File: config.mk
export PLATFORM = ihp-sg13g2
export DESIGN_NAME = fib_lookup_ctrl_flat
export DESIGN_NICKNAME = d
export VERILOG_FILES = /design/src/rtl/fib_lookup_ctrl_pkg.sv /design/src/rtl/fib_lookup_ctrl_if.sv /design/src/rtl/fib_lookup_ctrl_name_buffer.sv /design/src/rtl/fib_lookup_ctrl.sv /design/src/flat_wrapper.sv
export SDC_FILE = /design/constraint.sdc
export NUM_CORES = 1
export LEC_CHECK = 0
export BUFFER_PORTS_ARGS = -buffer_cell sg13g2_buf_2
export CAP_MARGIN = 40
export CORE_UTILIZATION = 35
export DETAILED_ROUTE_END_ITERATION = 12
export PLACE_DENSITY = 0.53
export SYNTH_ARGS = -nofsm -noshare
export SYNTH_HDL_FRONTEND = slang
export SYNTH_HIERARCHICAL = 1
export SYNTH_SLANG_ARGS = --single-unit
File: constraint.sdc
create_clock -name clk_in -period 4.3 [get_ports clk_in]
set_clock_uncertainty 0.2 [all_clocks]
set_input_delay 0.645 -clock clk_in [delete_from_list [all_inputs] [get_ports clk_in]]
set_output_delay 0.645 -clock clk_in [all_outputs]
set_load 0.03 [all_outputs]
File: src/rtl/fib_lookup_ctrl_pkg.sv
// Shared FIB constants, lookup state encoding and the result record.
// Used by both the lookup controller and the level blocks.
package fib_pkg;
  localparam int WORD_SIZE       = 32;
  localparam int POINTER_SIZE    = 16;
  localparam int MAX_NAME_LENGTH = 16;
  localparam int LEN_W           = $clog2(MAX_NAME_LENGTH + 1);
  localparam int IDX_W           = $clog2(MAX_NAME_LENGTH);

  typedef enum logic [2:0] {
    ST_IDLE    = 3'd0,
    ST_LOAD    = 3'd1,
    ST_PROBE   = 3'd2,
    ST_CAPTURE = 3'd3,
    ST_RESP    = 3'd4
  } fib_lookup_state_e;

  typedef struct packed {
    logic [LEN_W-1:0]        match_len;
    logic [POINTER_SIZE-1:0] pointer;
    logic                    timeout;
  } fib_result_t;
endpackage

File: src/rtl/fib_lookup_ctrl_if.sv
// Name stream, level probe bus and result bus of the FIB lookup controller.
// master = the controller, slave = parser / level memory / result consumer.
interface fib_lookup_ctrl_if;
  import fib_pkg::*;

  logic [WORD_SIZE-1:0]    name_word_in;
  logic                    name_valid_in;
  logic                    name_last_in;
  logic                    name_ready_out;
  logic [POINTER_SIZE-1:0] level_address_out;
  logic [WORD_SIZE-1:0]    level_lookup_cont_out;
  logic [POINTER_SIZE-1:0] level_next_pointer_in;
  logic                    level_is_match_in;
  logic                    level_no_child_in;
  logic                    result_valid_out;
  logic                    result_ready_in;
  logic [LEN_W-1:0]        result_match_len_out;
  logic [POINTER_SIZE-1:0] result_pointer_out;
  logic                    result_timeout_out;
  logic                    busy_out;

  modport master (
    input  name_word_in, name_valid_in, name_last_in,
    output name_ready_out,
    output level_address_out, level_lookup_cont_out,
    input  level_next_pointer_in, level_is_match_in, level_no_child_in,
    output result_valid_out,
    input  result_ready_in,
    output result_match_len_out, result_pointer_out, result_timeout_out,
    output busy_out
  );

  modport slave (
    output name_word_in, name_valid_in, name_last_in,
    input  name_ready_out,
    input  level_address_out, level_lookup_cont_out,
    output level_next_pointer_in, level_is_match_in, level_no_child_in,
    input  result_valid_out,
    output result_ready_in,
    input  result_match_len_out, result_pointer_out, result_timeout_out,
    input  busy_out
  );
endinterface

File: src/rtl/fib_lookup_ctrl_name_buffer.sv
// Holds one NDN name as up to MAX_NAME_LENGTH words; words past the limit are dropped.
module fib_name_buffer
  import fib_pkg::*;
(
  input  logic                 clk_in,
  input  logic                 rst_in,
  input  logic                 wr_en,
  input  logic                 wr_first,
  input  logic [WORD_SIZE-1:0] wr_data,
  input  logic [IDX_W-1:0]     rd_idx,
  output logic [WORD_SIZE-1:0] rd_data,
  output logic [LEN_W-1:0]     stored_len
);
  logic [WORD_SIZE-1:0] mem [MAX_NAME_LENGTH];
  logic [LEN_W-1:0]     count;
  logic [IDX_W-1:0]     wr_idx;
  logic                 do_write;

  // the first word of a name restarts the buffer regardless of the old count
  assign wr_idx   = wr_first ? '0 : count[IDX_W-1:0];
  assign do_write = wr_en && (wr_first || (count < LEN_W'(MAX_NAME_LENGTH)));

  always_ff @(posedge clk_in or posedge rst_in) begin
    if (rst_in) begin
      count <= '0;
    end else if (wr_en && wr_first) begin
      count <= LEN_W'(1);
    end else if (do_write) begin
      count <= count + LEN_W'(1);
    end
  end

  always_ff @(posedge clk_in) begin
    if (do_write) mem[wr_idx] <= wr_data;
  end

  assign rd_data    = mem[rd_idx];
  assign stored_len = count;
endmodule

File: src/rtl/fib_lookup_ctrl.sv
// FIB lookup initiator: buffers a name, walks the tree one probe at a time, reports the longest match.
// FIB_LOOKUP_STATS_EN adds lookup/probe statistics counters.
//  state   | meaning
//  IDLE    | waiting for the first name word
//  LOAD    | receiving remaining name words
//  PROBE   | address/word presented to the level
//  CAPTURE | level response sampled, next step decided
//  RESP    | result held until accepted
module fib_lookup_ctrl
  import fib_pkg::*;
#(
  parameter logic [POINTER_SIZE-1:0] ROOT_PTR   = '0,
  parameter int                      MAX_PROBES = 64
) (
  input  logic               clk_in,
  input  logic               rst_in,
  fib_lookup_ctrl_if.master  bus
`ifdef FIB_LOOKUP_STATS_EN
  ,
  output logic [31:0]        stat_lookups_out,
  output logic [31:0]        stat_probes_out
`endif
);
  localparam int PC_W = $clog2(MAX_PROBES + 1);

  localparam logic [2:0] S_IDLE    = ST_IDLE;
  localparam logic [2:0] S_LOAD    = ST_LOAD;
  localparam logic [2:0] S_PROBE   = ST_PROBE;
  localparam logic [2:0] S_CAPTURE = ST_CAPTURE;
  localparam logic [2:0] S_RESP    = ST_RESP;

  logic [2:0]              state;
  logic                    ready_q;
  logic [POINTER_SIZE-1:0] addr_q;
  logic [WORD_SIZE-1:0]    lookup_q;
  logic [IDX_W-1:0]        word_idx;
  logic [LEN_W-1:0]        match_len;
  logic [LEN_W-1:0]        len_inc;
  logic [POINTER_SIZE-1:0] ptr_q;
  logic [PC_W-1:0]         probe_cnt;
  logic [PC_W-1:0]         probe_cnt_nxt;
  fib_result_t             result_q;
  logic                    result_valid_q;
  logic                    name_xfer;
  logic                    last_word;
  logic                    probe_limit;
  logic [IDX_W-1:0]        rd_idx;
  logic [WORD_SIZE-1:0]    rd_word;
  logic [LEN_W-1:0]        stored_len;

  assign name_xfer     = bus.name_valid_in && ready_q;
  assign probe_cnt_nxt = probe_cnt + PC_W'(1);
  assign probe_limit   = (probe_cnt_nxt == PC_W'(MAX_PROBES));
  assign last_word     = ((LEN_W'(word_idx) + LEN_W'(1)) == stored_len);
  assign len_inc       = (match_len == LEN_W'(MAX_NAME_LENGTH)) ? match_len : match_len + LEN_W'(1);
  // during CAPTURE the buffer is already addressed at the word a match would advance to
  assign rd_idx        = (state == S_CAPTURE) ? word_idx + IDX_W'(1) : '0;

  fib_name_buffer u_name_buffer (
    .clk_in     (clk_in),
    .rst_in     (rst_in),
    .wr_en      (name_xfer),
    .wr_first   (name_xfer && (state == S_IDLE)),
    .wr_data    (bus.name_word_in),
    .rd_idx     (rd_idx),
    .rd_data    (rd_word),
    .stored_len (stored_len)
  );

  always_ff @(posedge clk_in or posedge rst_in) begin
    if (rst_in) begin
      state          <= S_IDLE;
      ready_q        <= 1'b0;
      addr_q         <= '0;
      lookup_q       <= '0;
      word_idx       <= '0;
      match_len      <= '0;
      ptr_q          <= '0;
      probe_cnt      <= '0;
      result_q       <= '0;
      result_valid_q <= 1'b0;
    end else begin
      case (state)
        S_IDLE, S_LOAD: begin
          ready_q <= 1'b1;
          if (name_xfer) begin
            if (bus.name_last_in) begin
              state     <= S_PROBE;
              ready_q   <= 1'b0;
              addr_q    <= ROOT_PTR;
              lookup_q  <= (state == S_IDLE) ? bus.name_word_in : rd_word;
              word_idx  <= '0;
              match_len <= '0;
              ptr_q     <= '0;
              probe_cnt <= '0;
            end else begin
              state <= S_LOAD;
            end
          end
        end
        S_PROBE: state <= S_CAPTURE;
        S_CAPTURE: begin
          probe_cnt <= probe_cnt_nxt;
          if (bus.level_is_match_in) begin
            match_len <= len_inc;
            ptr_q     <= addr_q;
            if (last_word || probe_limit) begin
              result_q       <= '{match_len: len_inc, pointer: addr_q, timeout: !last_word};
              result_valid_q <= 1'b1;
              state          <= S_RESP;
            end else begin
              word_idx <= word_idx + IDX_W'(1);
              addr_q   <= bus.level_next_pointer_in;
              lookup_q <= rd_word;
              state    <= S_PROBE;
            end
          end else if (bus.level_no_child_in || probe_limit) begin
            result_q       <= '{match_len: match_len, pointer: ptr_q, timeout: !bus.level_no_child_in};
            result_valid_q <= 1'b1;
            state          <= S_RESP;
          end else begin
            addr_q <= bus.level_next_pointer_in;
            state  <= S_PROBE;
          end
        end
        S_RESP: begin
          if (bus.result_ready_in) begin
            result_valid_q <= 1'b0;
            ready_q        <= 1'b1;
            state          <= S_IDLE;
          end
        end
        default: state <= S_IDLE;
      endcase
    end
  end

`ifdef FIB_LOOKUP_STATS_EN
  always_ff @(posedge clk_in or posedge rst_in) begin
    if (rst_in) begin
      stat_lookups_out <= '0;
      stat_probes_out  <= '0;
    end else begin
      if ((state == S_RESP) && bus.result_ready_in) stat_lookups_out <= stat_lookups_out + 32'd1;
      if (state == S_CAPTURE)                       stat_probes_out  <= stat_probes_out + 32'd1;
    end
  end
`endif

  assign bus.name_ready_out        = ready_q;
  assign bus.level_address_out     = addr_q;
  assign bus.level_lookup_cont_out = lookup_q;
  assign bus.result_valid_out      = result_valid_q;
  assign bus.result_match_len_out  = result_q.match_len;
  assign bus.result_pointer_out    = result_q.pointer;
  assign bus.result_timeout_out    = result_q.timeout;
  assign bus.busy_out              = (state == S_PROBE) || (state == S_CAPTURE) || (state == S_RESP);
endmodule

File: src/flat_wrapper.sv
// flat-port wrapper written by rule: the top's interface ports become plain ports
module fib_lookup_ctrl_flat import fib_pkg::*;
#(
  parameter logic [POINTER_SIZE-1:0] ROOT_PTR   = '0,
  parameter int                      MAX_PROBES = 64
)
  (clk_in, rst_in, bus_name_word_in, bus_name_valid_in, bus_name_last_in, bus_name_ready_out, bus_level_address_out, bus_level_lookup_cont_out, bus_level_next_pointer_in, bus_level_is_match_in, bus_level_no_child_in, bus_result_valid_out, bus_result_ready_in, bus_result_match_len_out, bus_result_pointer_out, bus_result_timeout_out, bus_busy_out);
  fib_lookup_ctrl_if bus_i ();
  input  logic clk_in;
  input  logic rst_in;
  input wire logic [$bits(bus_i.name_word_in)-1:0] bus_name_word_in;
  input wire logic [$bits(bus_i.name_valid_in)-1:0] bus_name_valid_in;
  input wire logic [$bits(bus_i.name_last_in)-1:0] bus_name_last_in;
  output wire logic [$bits(bus_i.name_ready_out)-1:0] bus_name_ready_out;
  output wire logic [$bits(bus_i.level_address_out)-1:0] bus_level_address_out;
  output wire logic [$bits(bus_i.level_lookup_cont_out)-1:0] bus_level_lookup_cont_out;
  input wire logic [$bits(bus_i.level_next_pointer_in)-1:0] bus_level_next_pointer_in;
  input wire logic [$bits(bus_i.level_is_match_in)-1:0] bus_level_is_match_in;
  input wire logic [$bits(bus_i.level_no_child_in)-1:0] bus_level_no_child_in;
  output wire logic [$bits(bus_i.result_valid_out)-1:0] bus_result_valid_out;
  input wire logic [$bits(bus_i.result_ready_in)-1:0] bus_result_ready_in;
  output wire logic [$bits(bus_i.result_match_len_out)-1:0] bus_result_match_len_out;
  output wire logic [$bits(bus_i.result_pointer_out)-1:0] bus_result_pointer_out;
  output wire logic [$bits(bus_i.result_timeout_out)-1:0] bus_result_timeout_out;
  output wire logic [$bits(bus_i.busy_out)-1:0] bus_busy_out;
  assign bus_i.name_word_in = bus_name_word_in;
  assign bus_i.name_valid_in = bus_name_valid_in;
  assign bus_i.name_last_in = bus_name_last_in;
  assign bus_name_ready_out = bus_i.name_ready_out;
  assign bus_level_address_out = bus_i.level_address_out;
  assign bus_level_lookup_cont_out = bus_i.level_lookup_cont_out;
  assign bus_i.level_next_pointer_in = bus_level_next_pointer_in;
  assign bus_i.level_is_match_in = bus_level_is_match_in;
  assign bus_i.level_no_child_in = bus_level_no_child_in;
  assign bus_result_valid_out = bus_i.result_valid_out;
  assign bus_i.result_ready_in = bus_result_ready_in;
  assign bus_result_match_len_out = bus_i.result_match_len_out;
  assign bus_result_pointer_out = bus_i.result_pointer_out;
  assign bus_result_timeout_out = bus_i.result_timeout_out;
  assign bus_busy_out = bus_i.busy_out;
  fib_lookup_ctrl #(.ROOT_PTR(ROOT_PTR), .MAX_PROBES(MAX_PROBES)) u_core (.clk_in(clk_in), .rst_in(rst_in), .bus(bus_i));
endmodule
# [Word level (Yosys, flattened, before mapping)]
# Memories as Yosys holds them, arrays and structs flattened.
# Cells that the tools add are included.
[classes] add_sub_neg=5 order_cmp=1 eq_ne=17 muxes=52 n_reduce_logical=26
[op_table] operator="32-bit 2-to-1 mux" count=5
[op_table] operator="16-bit 2-to-1 mux" count=6
[op_table] operator="22-bit 2-to-1 mux" count=3
[op_table] operator="16-bit one-hot mux with 2 select lines" count=2
[op_table] operator="32-bit one-hot mux with 2 select lines" count=1
[op_table] operator="5-bit 2-to-1 mux" count=6
[op_table] operator="4-bit 2-to-1 mux" count=6
[op_table] operator="3-bit 2-to-1 mux" count=5
[op_table] operator="7-bit 2-to-1 mux" count=2
[op_table] operator="7-bit one-hot mux with 2 select lines" count=1
[op_table] operator="3-bit != test (second input constant)" count=4
[op_table] operator="3-bit one-hot mux with 4 select lines" count=1
[op_table] operator="5-bit by 1-bit adder with 5-bit output (second input constant)" count=2
[op_table] operator="5-bit one-hot mux with 2 select lines" count=1
[op_table] operator="5-bit AND reduction" count=2
[op_table] operator="2-bit nonzero test" count=5
[op_table] operator="1-bit 2-to-1 mux" count=9
[op_table] operator="2-bit != test (second input constant)" count=4
[op_table] operator="4-bit one-hot mux with 2 select lines" count=1
[op_table] operator="4-bit AND reduction" count=2
[op_table] operator="7-bit by 1-bit adder with 7-bit output (second input constant)" count=1
[op_table] operator="7-bit equality test (second input constant)" count=1
[op_table] operator="3-bit by 2-bit equality test with 1-bit output (second input constant)" count=2
[op_table] operator="3-bit AND reduction" count=2
[op_table] operator="other kinds (16)" count=27
[totals] reg_bits=112 ram_bits=512 in_bits=55 elab_cells=115 n_memories=1
[mem_list] name="u_core.u_name_buffer.mem" words=16 width=32 read_ports=1 rd_clocked_by_memory_dff=0 wr=1 line_no="fib_lookup_ctrl_name_buffer.sv:14" rtl="logic [WORD_SIZE-1:0] mem [MAX_NAME_LENGTH];"

# [Depth between registers and ports, before layout]
# Gate-level depths: netlist of the first run.
# An unclocked memory read counts as a cell.
[depth] depth_word=7 depth_mapped=14 mapped_depth_nobuf=8

# [Hierarchy]
# The synthesis of the first run kept the hierarchy.
[modules_own_cells] mod="fib_name_buffer" instances=1 cells_each=1494 area_each_um2=43782.7 seq_area_each_um2=25327.2
[modules_own_cells] mod="fib_lookup_ctrl" instances=1 cells_each=483 area_each_um2=9891.4 seq_area_each_um2=5241.8

# [Worst setup path before layout of the first run]
# No wires, ideal clock.
[synth_path] path_type="reg2reg" startpoint="register u_core.state[1]" endpoint="register u_core.lookup_q[28], in the netlist u_core/bus.level_lookup_cont_out[28]" t_arrival_ps=1840 t_required_ps=3977 setup_slack_ps=2136 stages_incl_launch_ff=15 synth_period_minus_slack_ps=2164 cell_sequence="dfrbpq_1 > buf_2 > nor2b_1 > nand2_1 > buf_1 > buf_1 > nor2_1 > buf_2 > buf_4 > buf_4 > mux4_1 > a22oi_1 > nand2_1 > mux2_1 > mux2_2"
[synth_between] elab_chain_cells=7 elab_cells_between_ends=18 cone_classes="6 x eq/ne; 7 x mux; 4 x reduce/logical; 1 x memory"
[synth_lines] element="from (decl)" line_no="fib_lookup_ctrl.sv:32" rtl="logic [2:0] state;"
[synth_lines] element="from (signal assigned)" line_no="fib_lookup_ctrl.sv:72" rtl="state <= S_IDLE;"
[synth_lines] element="from (signal assigned)" line_no="fib_lookup_ctrl.sv:88" rtl="state <= S_PROBE;"
[synth_lines] element="from (signal assigned)" line_no="fib_lookup_ctrl.sv:97" rtl="state <= S_LOAD;"
[synth_lines] element="3-bit by 2-bit equality test with 1-bit output (*)" line_no="fib_lookup_ctrl.sv:57" rtl="assign rd_idx = (state == S_CAPTURE) ? word_idx + IDX_W'(1) : '0;"
[synth_lines] element="4-bit 2-to-1 mux (*)" line_no="fib_lookup_ctrl.sv:57"
[synth_lines] element="via u_core.rd_idx[2]" line_no="fib_lookup_ctrl.sv:47" rtl="logic [IDX_W-1:0] rd_idx;"
[synth_lines] element="memory 16 x 32 bit (*)"
[synth_lines] element="via u_core.rd_word[28]" line_no="fib_lookup_ctrl.sv:48" rtl="logic [WORD_SIZE-1:0] rd_word;"
[synth_lines] element="32-bit 2-to-1 mux" line_no="fib_lookup_ctrl.sv:91" rtl="lookup_q <= (state == S_IDLE) ? bus.name_word_in : rd_word;"
[synth_lines] element="32-bit 2-to-1 mux" line_no="fib_lookup_ctrl.sv:87" rtl="if (bus.name_last_in) begin"
[synth_lines] element="32-bit 2-to-1 mux" line_no="fib_lookup_ctrl.sv:86" rtl="if (name_xfer) begin"
[synth_lines] element="32-bit one-hot mux with 2 select lines (*)" line_no="fib_lookup_ctrl.sv:83" rtl="case (state)"
[synth_lines] element="to (signal assigned)" line_no="fib_lookup_ctrl.sv:91"
[synth_lines] element="to (signal assigned)" line_no="fib_lookup_ctrl.sv:114" rtl="lookup_q <= rd_word;"
[synth_lines] element="to (decl)" line_no="fib_lookup_ctrl.sv:35" rtl="logic [WORD_SIZE-1:0] lookup_q;"
# Mark *: on every way through the listed nets, which the timed path passes. The rest lies on a longest branch. The select of a mux whose other input is x is not followed.
# A chain may end at the register's enable or synchronous reset.

# [Worst setup path in the final report of the first run]
[layout_path] startpoint="register u_core.state[1]" endpoint="register u_core.lookup_q[5], in the netlist u_core/bus.level_lookup_cont_out[5]"
# Same word-level chain as after synthesis.

==> results of run 1 <==
==> registers in the layout (all words and copies together) (netlist names), 3 cells and up <==
signal and count:
u_core/bus.level_address_out 16, u_core/bus.level_lookup_cont_out 32, u_core/bus.result_match_len_out 5, u_core/bus.result_pointer_out 16, u_core/match_len 5, u_core/probe_cnt 7, u_core/ptr_q 16, u_core/state 3
u_core/u_name_buffer/mem 512, u_core/u_name_buffer/stored_len 5, u_core/word_idx 4
==> worst max-delay path, stage by stage, from the launching register on <==
cell      delay (ns)
dfrbpq_1        0.24
nor2b_1         0.19
nand2_1         0.19
nor2_1          0.57
buf_8           0.24
buf_1           0.34
mux4_1          0.35
a22oi_1         0.16
nand2_1         0.12
mux2_1          0.14
mux2_1          0.11
==> power breakdown <==
group	switching, mW	internal, mW	total [mW]
Sequential	0.879	11.3	12.2
Clock	1.74	3.28	5.02
Combinational	2.13	2.87	5.00
Total	4.75	17.4	22.2
==> logic make-up after synthesis <==
family / synth area share, %
mux: 30.1
other cells: 0.0135
buf+inv: 6.66
flops: 57.0
simple gates: 3.00
compound gates: 2.99
xor+xnor: 0.243
==> final cells by class <==
class	count	area (um2)
clock buffer	97	4400
multi-input combinational	1086	19500
inverter	44	240
timing repair buffer	397	3150
tie	512	3720
fill	8842	90700
sequential	624	30600
==> cell usage after synthesis <==
master           n  area [um2]
buf_16          17         771
and4_1           1        14.5
nand2b_1         8        72.6
mux2_2          39         778
nor4_2           1        21.8
a21oi_2          1        14.5
or4_1            1        14.5
nor2b_2          2        25.4
nand4_1          2        21.8
nand3_1         11        99.8
buf_4           23         334
a21oi_1         11        99.8
nor3_1           9        81.6
xor2_1           2        29.0
nand2_1         49         356
and2_1           9        81.6
nand3b_1         2        25.4
dfrbpq_1       624       30600
a22oi_1         82         890
nor3_2           6        98.0
nor2b_1         15         136
or2_1            4        36.3
buf_2           16         145
buf_1          111         806
nor2_1          44         319
or3_1            3        38.1
nor4_1           2        21.8
nand2_2          1        10.9
nor2_2           2        21.8
xnor2_1          7         102
inv_1           44         240
and3_1           4        50.8
o21ai_1         29         263
mux4_1         128        4880
tiehi            1        7.26
dlygate4sd2_1    2        29.0
a221oi_1         3        43.5
nand2b_2         1        14.5
a21o_1          23         292
or4_2            1        16.3
or2_2            3        32.7
buf_8           53        1250
mux2_1         580       10500
==> layer usage <==
layer	GRT usage (%)	routed length [um]	part of all wire, %	vias to the layer above
Metal4	0.0571	882	0.86	2
Metal2	16.5	52300	51	7890
Metal5	0	4	0.0039	-
Metal3	12.6	49000	48	141
Metal1	-	-	-	8855
==> path summary, 6_finish.rpt <==
kind | start | end | depth (start not counted)
worst max-delay path | u_core/state[1] | u_core/bus.level_lookup_cont_out[5] | 10
worst min-delay path | u_core/ptr_q[15] | u_core/ptr_q[15] | 2
worst max register to register | u_core/state[1] | u_core/bus.level_lookup_cont_out[5] | 10
worst min register to register | u_core/ptr_q[15] | u_core/ptr_q[15] | 2
max in group asynchronous | rst_in | u_core/bus.result_match_len_out[3] | 5
min in group asynchronous | rst_in | u_core/u_name_buffer/stored_len[3] | 2
==> results.yml, run 1 <==
clocking:
  cts_buffers: 95
  cts_tree: "done"
  clockRootBuffer: "buf_16"
  htree_levels: 4
  cts_sinks: 624
  clkTransAtPathRegs_ns: 0.03
  clk_path_buf_depth: 3
  clock_latency_ns: 0.35
  post-cts-setup-buffers: 0
  post_cts_resized: 0
  ctsHoldBuffers: 0
outcome:
  status: "finished, violations left"
  violations: "max-fanout violations"
routing:
  drtIter0Drc: 640
  via_count: 16888
  ant_nets: 0
  finalWirelength_um: 102000
  drtPass1Iterations: 6
  wl_per_cell_um: 37.0
  drc_errors: 0
  vias_per_cell: 6.12
die:
  row_count: 103
  start_util_pct: 35.2
  die_area_um2: 182000
  coreArea_um2: 152000
  io_pins: 128
  die_y_um: 427
  die_w_um: 427
  tapCellCount: 0
synthesis:
  avgSynthCellArea_um2: 27.2
  syn_area_um2: 53700
  ys_types: 43
  yosys_warnings: 5
  ys_seq_area_share_pct: 57.0
  syn_inst: 1977
  synth-seq-cells: 624
global_route:
  grt_pass1_vias: 18949
  grt_usage_pct: 7.23
  overflow: 0
  grt_max_degree: 17
  antenna_found_initial: 0
  grt_pass1_wl_um: 151000
sta:
  hold_violations: 0
  min_period_ns: 2.97
  drv_fanout: 1
  tns_ns: 0
  fin_hold_ws_ns: 0.0896
  rsz0062_at_grt: "no"
  finalSetupViolations: 0
  setup_ws_ns: 1.33
  fin_crit_sh_pct: 69.0
  worst_slew_margin_rel_pct: 71.9
  max_freq_mhz: 337
  drv_slew: 0
  worstMarginPinSlew_ns: 0.704
placed_design:
  place_congestion: 0.476
  placed_cell_area_um2: 57200
  dp_hpwl_um: 75200
  numPortBuffers: 127
  dp_slack_ns: 1.24
  dp_cells: 2663
final_layout:
  final_common_cell: "dfrbpq_1"
  layout-area-overhead-vs-synth_pct: 14.8
  drive_gt1_share_pct: 10.7
  final_area_um2: 61600
  mostFrequentLayoutCells: "dfrbpq_1 (624), mux2_1 (580), tiehi (512)"
  instances_no_fill: 2760
  n_antenna_cell: 0
  final_nets: 2815
  final_core_util_pct: 40.4
power_and_ir_drop:
  power_leakage_nw: 6090
  vdd_drop_max_v: 0.00310
  powerDensity_nw_per_um2: 360
  p_total_mw: 22.2
critical_path:
  startpoint_type: "flip-flop"
  critPathKind: "reg -> reg"
  ff2ff_setup_slack_ns: 1.33
  cp.arrival_ns: 2.99
  path_max_fanout: 8
  required_ns: 4.33
  worstSetupEndpointType: "flip-flop"
flow_run:
  max-cap-violations: 0
min_path:
  min_path_type: "reg -> reg"
No activity file was read; power rests on OpenSTA's default activity.
==> inputs of run 2 (changes only) <==
==> constraint.sdc (replaced) <==
create_clock -name clk_in -period 2.85 [get_ports clk_in]
set_clock_uncertainty 0.2 [all_clocks]
set_input_delay 0.4275 -clock clk_in [delete_from_list [all_inputs] [get_ports clk_in]]
set_output_delay 0.4275 -clock clk_in [all_outputs]
set_load 0.03 [all_outputs]
==> run 2 against run 1 <==
  * First-iteration DRC count down 13%
  * Critical path depth unchanged
  * Design area increased by 0.65%
  * Sequential share of layout area shrank 0.32 points
  * Sequential cell count did not move
  * Via count increased by 0.43%
  * Combinational power rose by 53%
  * Setup slack got worse by 0.99 ns
  * Sequential power is 51% higher
  * The flow still finishes with violations (max-fanout violations)
  * Count of clock-buffer cells in the layout did not move
==> results.yml, run 2 (same netlist as run 1, synthesis figures left out) <==
routing:
  dr_wl_metal3_um: 51600
  finalWirelength_um: 105000
  route.metal4.wl_um: 533
  wl_per_cell_um: 37.8
  ant_nets: 0
  vias_per_cell: 6.11
  drtIter0Drc: 555
  wl_metal2_um: 52800
  drc_errors: 0
  drtPass1Iterations: 4
  via_count: 16960
clocking:
  htree_levels: 4
  clk_path_buf_depth: 3
  cts_buffers: 95
  post-cts-setup-buffers: 0
  cts_sinks: 624
  cts_tree: "done"
  clkTransAtPathRegs_ns: 0.03
  clockRootBuffer: "buf_16"
  clock_latency_ns: 0.34
power_and_ir_drop:
  power_leakage_nw: 6070
  powerDensity_nw_per_um2: 542
  p_total_mw: 33.6
  vdd_drop_max_v: 0.0156
final_layout:
  regMostFlops: "u_core/u_name_buffer/mem"
  largest_reg_flops: 512
  n_antenna_cell: 0
  final_nets: 2829
  final_common_cell: "dfrbpq_1"
  mostFrequentLayoutCells: "dfrbpq_1 (624), mux2_1 (580), tiehi (512)"
  layout-area-overhead-vs-synth_pct: 15.5
  drive_gt1_share_pct: 13.2
die:
  tapCellCount: 0
  die_area_um2: 182000
  die_w_um: 427
  die_y_um: 427
  io_pins: 128
  row_count: 103
  coreArea_um2: 152000
  start_util_pct: 35.2
sta:
  drv_fanout: 1
  min_period_ns: 2.51
  drv_slew: 0
  worstMarginPinSlew_ns: 0.824
  finalSetupViolations: 0
  tns_ns: 0
  rsz0062_at_grt: "no"
  max_freq_mhz: 398
  worst_slew_margin_rel_pct: 67.1
  fin_crit_sh_pct: 88.1
  hold_violations: 0
global_route:
  grt_pass1_wl_um: 155000
  grt_pass1_vias: 19196
  antenna_found_initial: 0
  grt_usage_pct: 7.48
  overflow: 0
  grt_max_degree: 17
placed_design:
  dp_hpwl_um: 76200
  numPortBuffers: 127
  place_congestion: 0.475
critical_path:
  worstSetupEndpointType: "flip-flop"
  critPathKind: "reg -> reg"
  cp.arrival_ns: 2.54
  path_max_fanout: 8
  required_ns: 2.88
  reg2reg_depth: 10
  startpoint_type: "flip-flop"
min_path:
  whs_path_depth: 2
  min_path_type: "in -> reg"
outcome:
  status: "finished, violations left"
  violations: "max-fanout violations"
flow_run:
  max-cap-violations: 0
-- run 2: cell count changes in the layout (fill, tap and decap cells not counted) --
cell | before | now
buf_1 | 257 | 198
buf_2 | 139 | 195
buf_4 | 0 | 8
buf_8 | 1 | 9
dlygate4sd3_1 | 0 | 1
-- run 2: per-stage QoR --
step	utilization, %	setup WS (ns)	cell area (um2)	hold slack, ns	std cells
finish	40.7	0.340	62000	0.0898	2774
global route	40.7	0.0159	62000	0.00432	2774
CTS	40.7	0.268	62000	0.0107	2774
detailed placement	37.8	0.293	57600	0.0918	2676
global placement	37.8	0.320	57600	0.0744	2676
floorplan	-	0.176	57400	0.0623	2488
-- run 2: routing by layer --
metal   up-vias  share of wire (%)  track usage (%)
Metal5        -                  0                0
Metal4        0               0.51                0
Metal1     8887                  -                -
Metal3      130                 49             13.4
Metal2     7943                 50             16.7
-- run 2: worst max-delay path, stage by stage (launching register included) --
cell and delay [ns]:
dfrbpq_1 0.23, buf_1 0.13, nand2_1 0.08, buf_1 0.18, nor2_1 0.12, nor2_1 0.64, buf_1 0.34, a22oi_1 0.13
nand2_1 0.13, mux2_1 0.13, mux2_1 0.09
-- run 2: power by group --
group	switching [mW]	internal [mW]	total (mW)
clock network	2.64	4.94	7.58
registers	1.36	17.0	18.4
logic	3.23	4.41	7.64
total	7.23	26.4	33.6
-- run 2: what timing repair did --
action	in CTS	in global routing
hold buffers	1	0
resized for setup	0	0
hold endpoints to repair	1	0
-- run 2: layout make-up --
type                    instances  area, um2
inverters                      44        240
fillers                      8841      90300
repair buffers                411       3550
tie cells                     512       3720
flip-flops and latches        624      30600
clock buffers                  97       4400
multi-input cells            1086      19500
-- run 2: final timing paths --
| path | start | end | slack (ns) |
|---|---|---|---|
| max | u_core/state[0] | u_core/bus.level_lookup_cont_out[27] | 0.34 |
| min | bus_name_word_in[15] | u_core/u_name_buffer/mem[9][15] | 0.09 |
| min in group asynchronous | rst_in | u_core/u_name_buffer/stored_len[0] | 0.31 |
| max in group asynchronous | rst_in | u_core/bus.level_lookup_cont_out[1] | 1.48 |
| min reg2reg | u_core/ptr_q[15] | u_core/ptr_q[15] | 0.10 |
| max reg2reg | u_core/state[0] | u_core/bus.level_lookup_cont_out[27] | 0.34 |
==> inputs of run 3 (changes only) <==
--- a/config.mk
+++ b/config.mk
@@ -7,9 +7,10 @@
 export LEC_CHECK = 0
 export BUFFER_PORTS_ARGS = -buffer_cell sg13g2_buf_2
 export CAP_MARGIN = 40
-export CORE_UTILIZATION = 35
+export CORE_UTILIZATION = 45
 export DETAILED_ROUTE_END_ITERATION = 12
-export PLACE_DENSITY = 0.53
+export PLACE_DENSITY = 0.64
+export SLEW_MARGIN = 30
 export SYNTH_ARGS = -nofsm -noshare
 export SYNTH_HDL_FRONTEND = slang
 export SYNTH_HIERARCHICAL = 1
==> run 3 against run 2 <==
  * The flow still finishes with violations (max-fanout violations)
  * Critical path depth rose by 1
  * Count of clock-buffer cells in the layout stayed put
  * Sequential cell count did not move
  * Die area fell by 21%
  * Register-to-register slack improved by 0.07 ns
  * Via count up 1.8%
  * Utilization rose by 12 points
  * Combinational power down 0.9%
  * Critical path type unchanged
  * Largest power group unchanged
==> results.yml, run 3 (same netlist as run 1, synthesis figures left out) <==
critical_path:
  r2r-start: "u_core/word_idx[1]"
  worstPathCellList: "nand2_1, xor2_1, nor2_1, buf_4, buf_2, buf_2, mux4_1, a22oi_1, nand2_1, mux2_1, mux2_1"
  reg2reg_depth: 11
  cp.arrival_ns: 2.48
  worstSetupEndpointType: "flip-flop"
  worstReg2RegEnd: "u_core/bus.level_lookup_cont_out[2]"
  startpoint_type: "flip-flop"
  slowest_stage: "mux4_1"
  critPathKind: "reg -> reg"
  crit_family: "buffers and inverters"
  required_ns: 2.88
  path_max_fanout: 8
  slowest_delay_ns: 0.29
  ff2ff_setup_slack_ns: 0.41
  path_buf_inv: 3
clocking:
  post_cts_resized: 0
  clk_path_buf_depth: 3
  htree_levels: 4
  clkTransAtPathRegs_ns: 0.02
  clock_latency_ns: 0.36
  post-cts-setup-buffers: 0
  ctsHoldBuffers: 1
  clockRootBuffer: "buf_16"
  cts_sinks: 624
  cts_buffers: 95
  cts_tree: "done"
global_route:
  grtUsagemetal2_pct: 20.0
  top_usage_layer: "Metal2"
  grt_pass1_vias: 19012
  antenna_found_initial: 0
  grt_usage_pct: 8.86
  grtUsagemetal3_pct: 15.6
  grt_pass1_wl_um: 148000
  grt_util_metal4_pct: 0.0897
  grt_max_degree: 17
  overflow: 0
power_and_ir_drop:
  powerDensity_nw_per_um2: 539
  p_sw_mw: 7.18
  clkPwrFrac_pct: 22.5
  p_total_mw: 33.5
  power_leakage_nw: 3900
  internal_power_mw: 26.4
  p_sw_share_pct: 21.4
  pwr-share-comb_pct: 22.6
  power_frac_seq_pct: 54.9
  vdd_drop_max_v: 0.0135
final_layout:
  instances_no_fill: 2787
  final_nets: 2842
  final_common_cell: "dfrbpq_1"
  fillers: 5956
  layout-area-overhead-vs-synth_pct: 15.8
  regMostFlops: "u_core/u_name_buffer/mem"
  drive_gt1_share_pct: 13.0
  largest_reg_flops: 512
  mostFrequentLayoutCells: "dfrbpq_1 (624), mux2_1 (580), tiehi (512)"
  n_antenna_cell: 0
routing:
  wl_per_cell_um: 35.5
  drtIter0Drc: 767
  drtPass1Iterations: 5
  via_count: 17270
  drc_errors: 0
  finalWirelength_um: 98800
  ant_nets: 0
  vias_per_cell: 6.20
sta:
  hold_violations: 0
  rsz0062_at_grt: "no"
  worst_slew_margin_rel_pct: 74.4
  min_period_ns: 2.44
  max_freq_mhz: 409
  setup_ws_ns: 0.405
  finalSetupViolations: 0
  worstMarginPinSlew_ns: 0.642
  fin_crit_sh_pct: 85.8
  tns_ns: 0
  drv_slew: 0
  drv_fanout: 1
placed_design:
  place_congestion: 0.465
  dp_hpwl_um: 72100
  dp_slack_ns: 0.386
  dp_cells: 2673
  numPortBuffers: 127
die:
  die_area_um2: 145000
  die_w_um: 380
  row_count: 90
  tapCellCount: 0
  die_y_um: 380
  io_pins: 128
  coreArea_um2: 117000
  start_util_pct: 45.8
outcome:
  status: "finished, violations left"
  violations: "max-fanout violations"
min_path:
  hp-start: "u_core/ptr_q[15]"
  min_path_type: "reg -> reg"
  whs_path_depth: 2
  min_to: "u_core/ptr_q[15]"
flow_run:
  max-cap-violations: 0
==> run 3: layout make-up <==
class                           instances  area (um2)  share of cell area, %
Clock buffer                           97        4400                   7.08
Inverter                               44         240                  0.385
Multi-Input combinational cell       1086       19500                   31.4
Sequential cell                       624       30600                   49.2
Tie cell                              512        3720                   5.98
Timing Repair Buffer                  424        3720                   5.99
==> run 3: metal layers <==
layer | share of wire, % | routed length [um]
Metal4 | 1.3 | 1270
Metal5 | 0.011 | 11
Metal3 | 49 | 48000
Metal2 | 50 | 49500
==> run 3: tightest hold or removal path, stage by stage, from the launching register on <==
cell	delay, ns
dfrbpq_1	0.18
nand2_1	0.04
o21ai_1	0.04
==> run 3: how the worst max path moves through the flow <==
| stage | endpoint | startpoint | depth (start not counted) |
|---|---|---|---|
| 6_report | u_core/bus.level_lookup_cont_out[2] | u_core/word_idx[1] | 11 |
| 5_1_grt | u_core/bus.level_lookup_cont_out[7] | u_core/state[1] | 10 |
| 4_1_cts | u_core/bus.level_lookup_cont_out[25] | u_core/word_idx[1] | 11 |
| 3_5_place_dp | u_core/bus.level_lookup_cont_out[2] | u_core/word_idx[1] | 11 |
| 3_3_place_gp | u_core/bus.level_lookup_cont_out[2] | u_core/word_idx[1] | 11 |
| 2_1_floorplan | u_core/bus.level_address_out[0] | rst_in | 1 |
==> run 3: per-stage QoR <==
step	util (%)	cell area, um2	hold WS [ns]
floorplan	-	57400	0.0623
global placement	49.0	57500	0.0753
detailed placement	49.0	57500	0.0903
CTS	52.8	61900	0.00188
global route	53.0	62200	0.0200
finish	53.0	62200	0.0969
==> run 3: power groups by stage <==
stage | combinational (mW) | sequential, mW | clock (mW)
2_1_floorplan | 5.96 | 18.3 | 0
3_3_place_gp | 7.45 | 18.4 | 0
3_5_place_dp | 7.55 | 18.5 | 0
4_1_cts | 7.62 | 18.4 | 7.62
5_1_grt | 8.21 | 18.7 | 7.94
6_report | 7.57 | 18.4 | 7.56
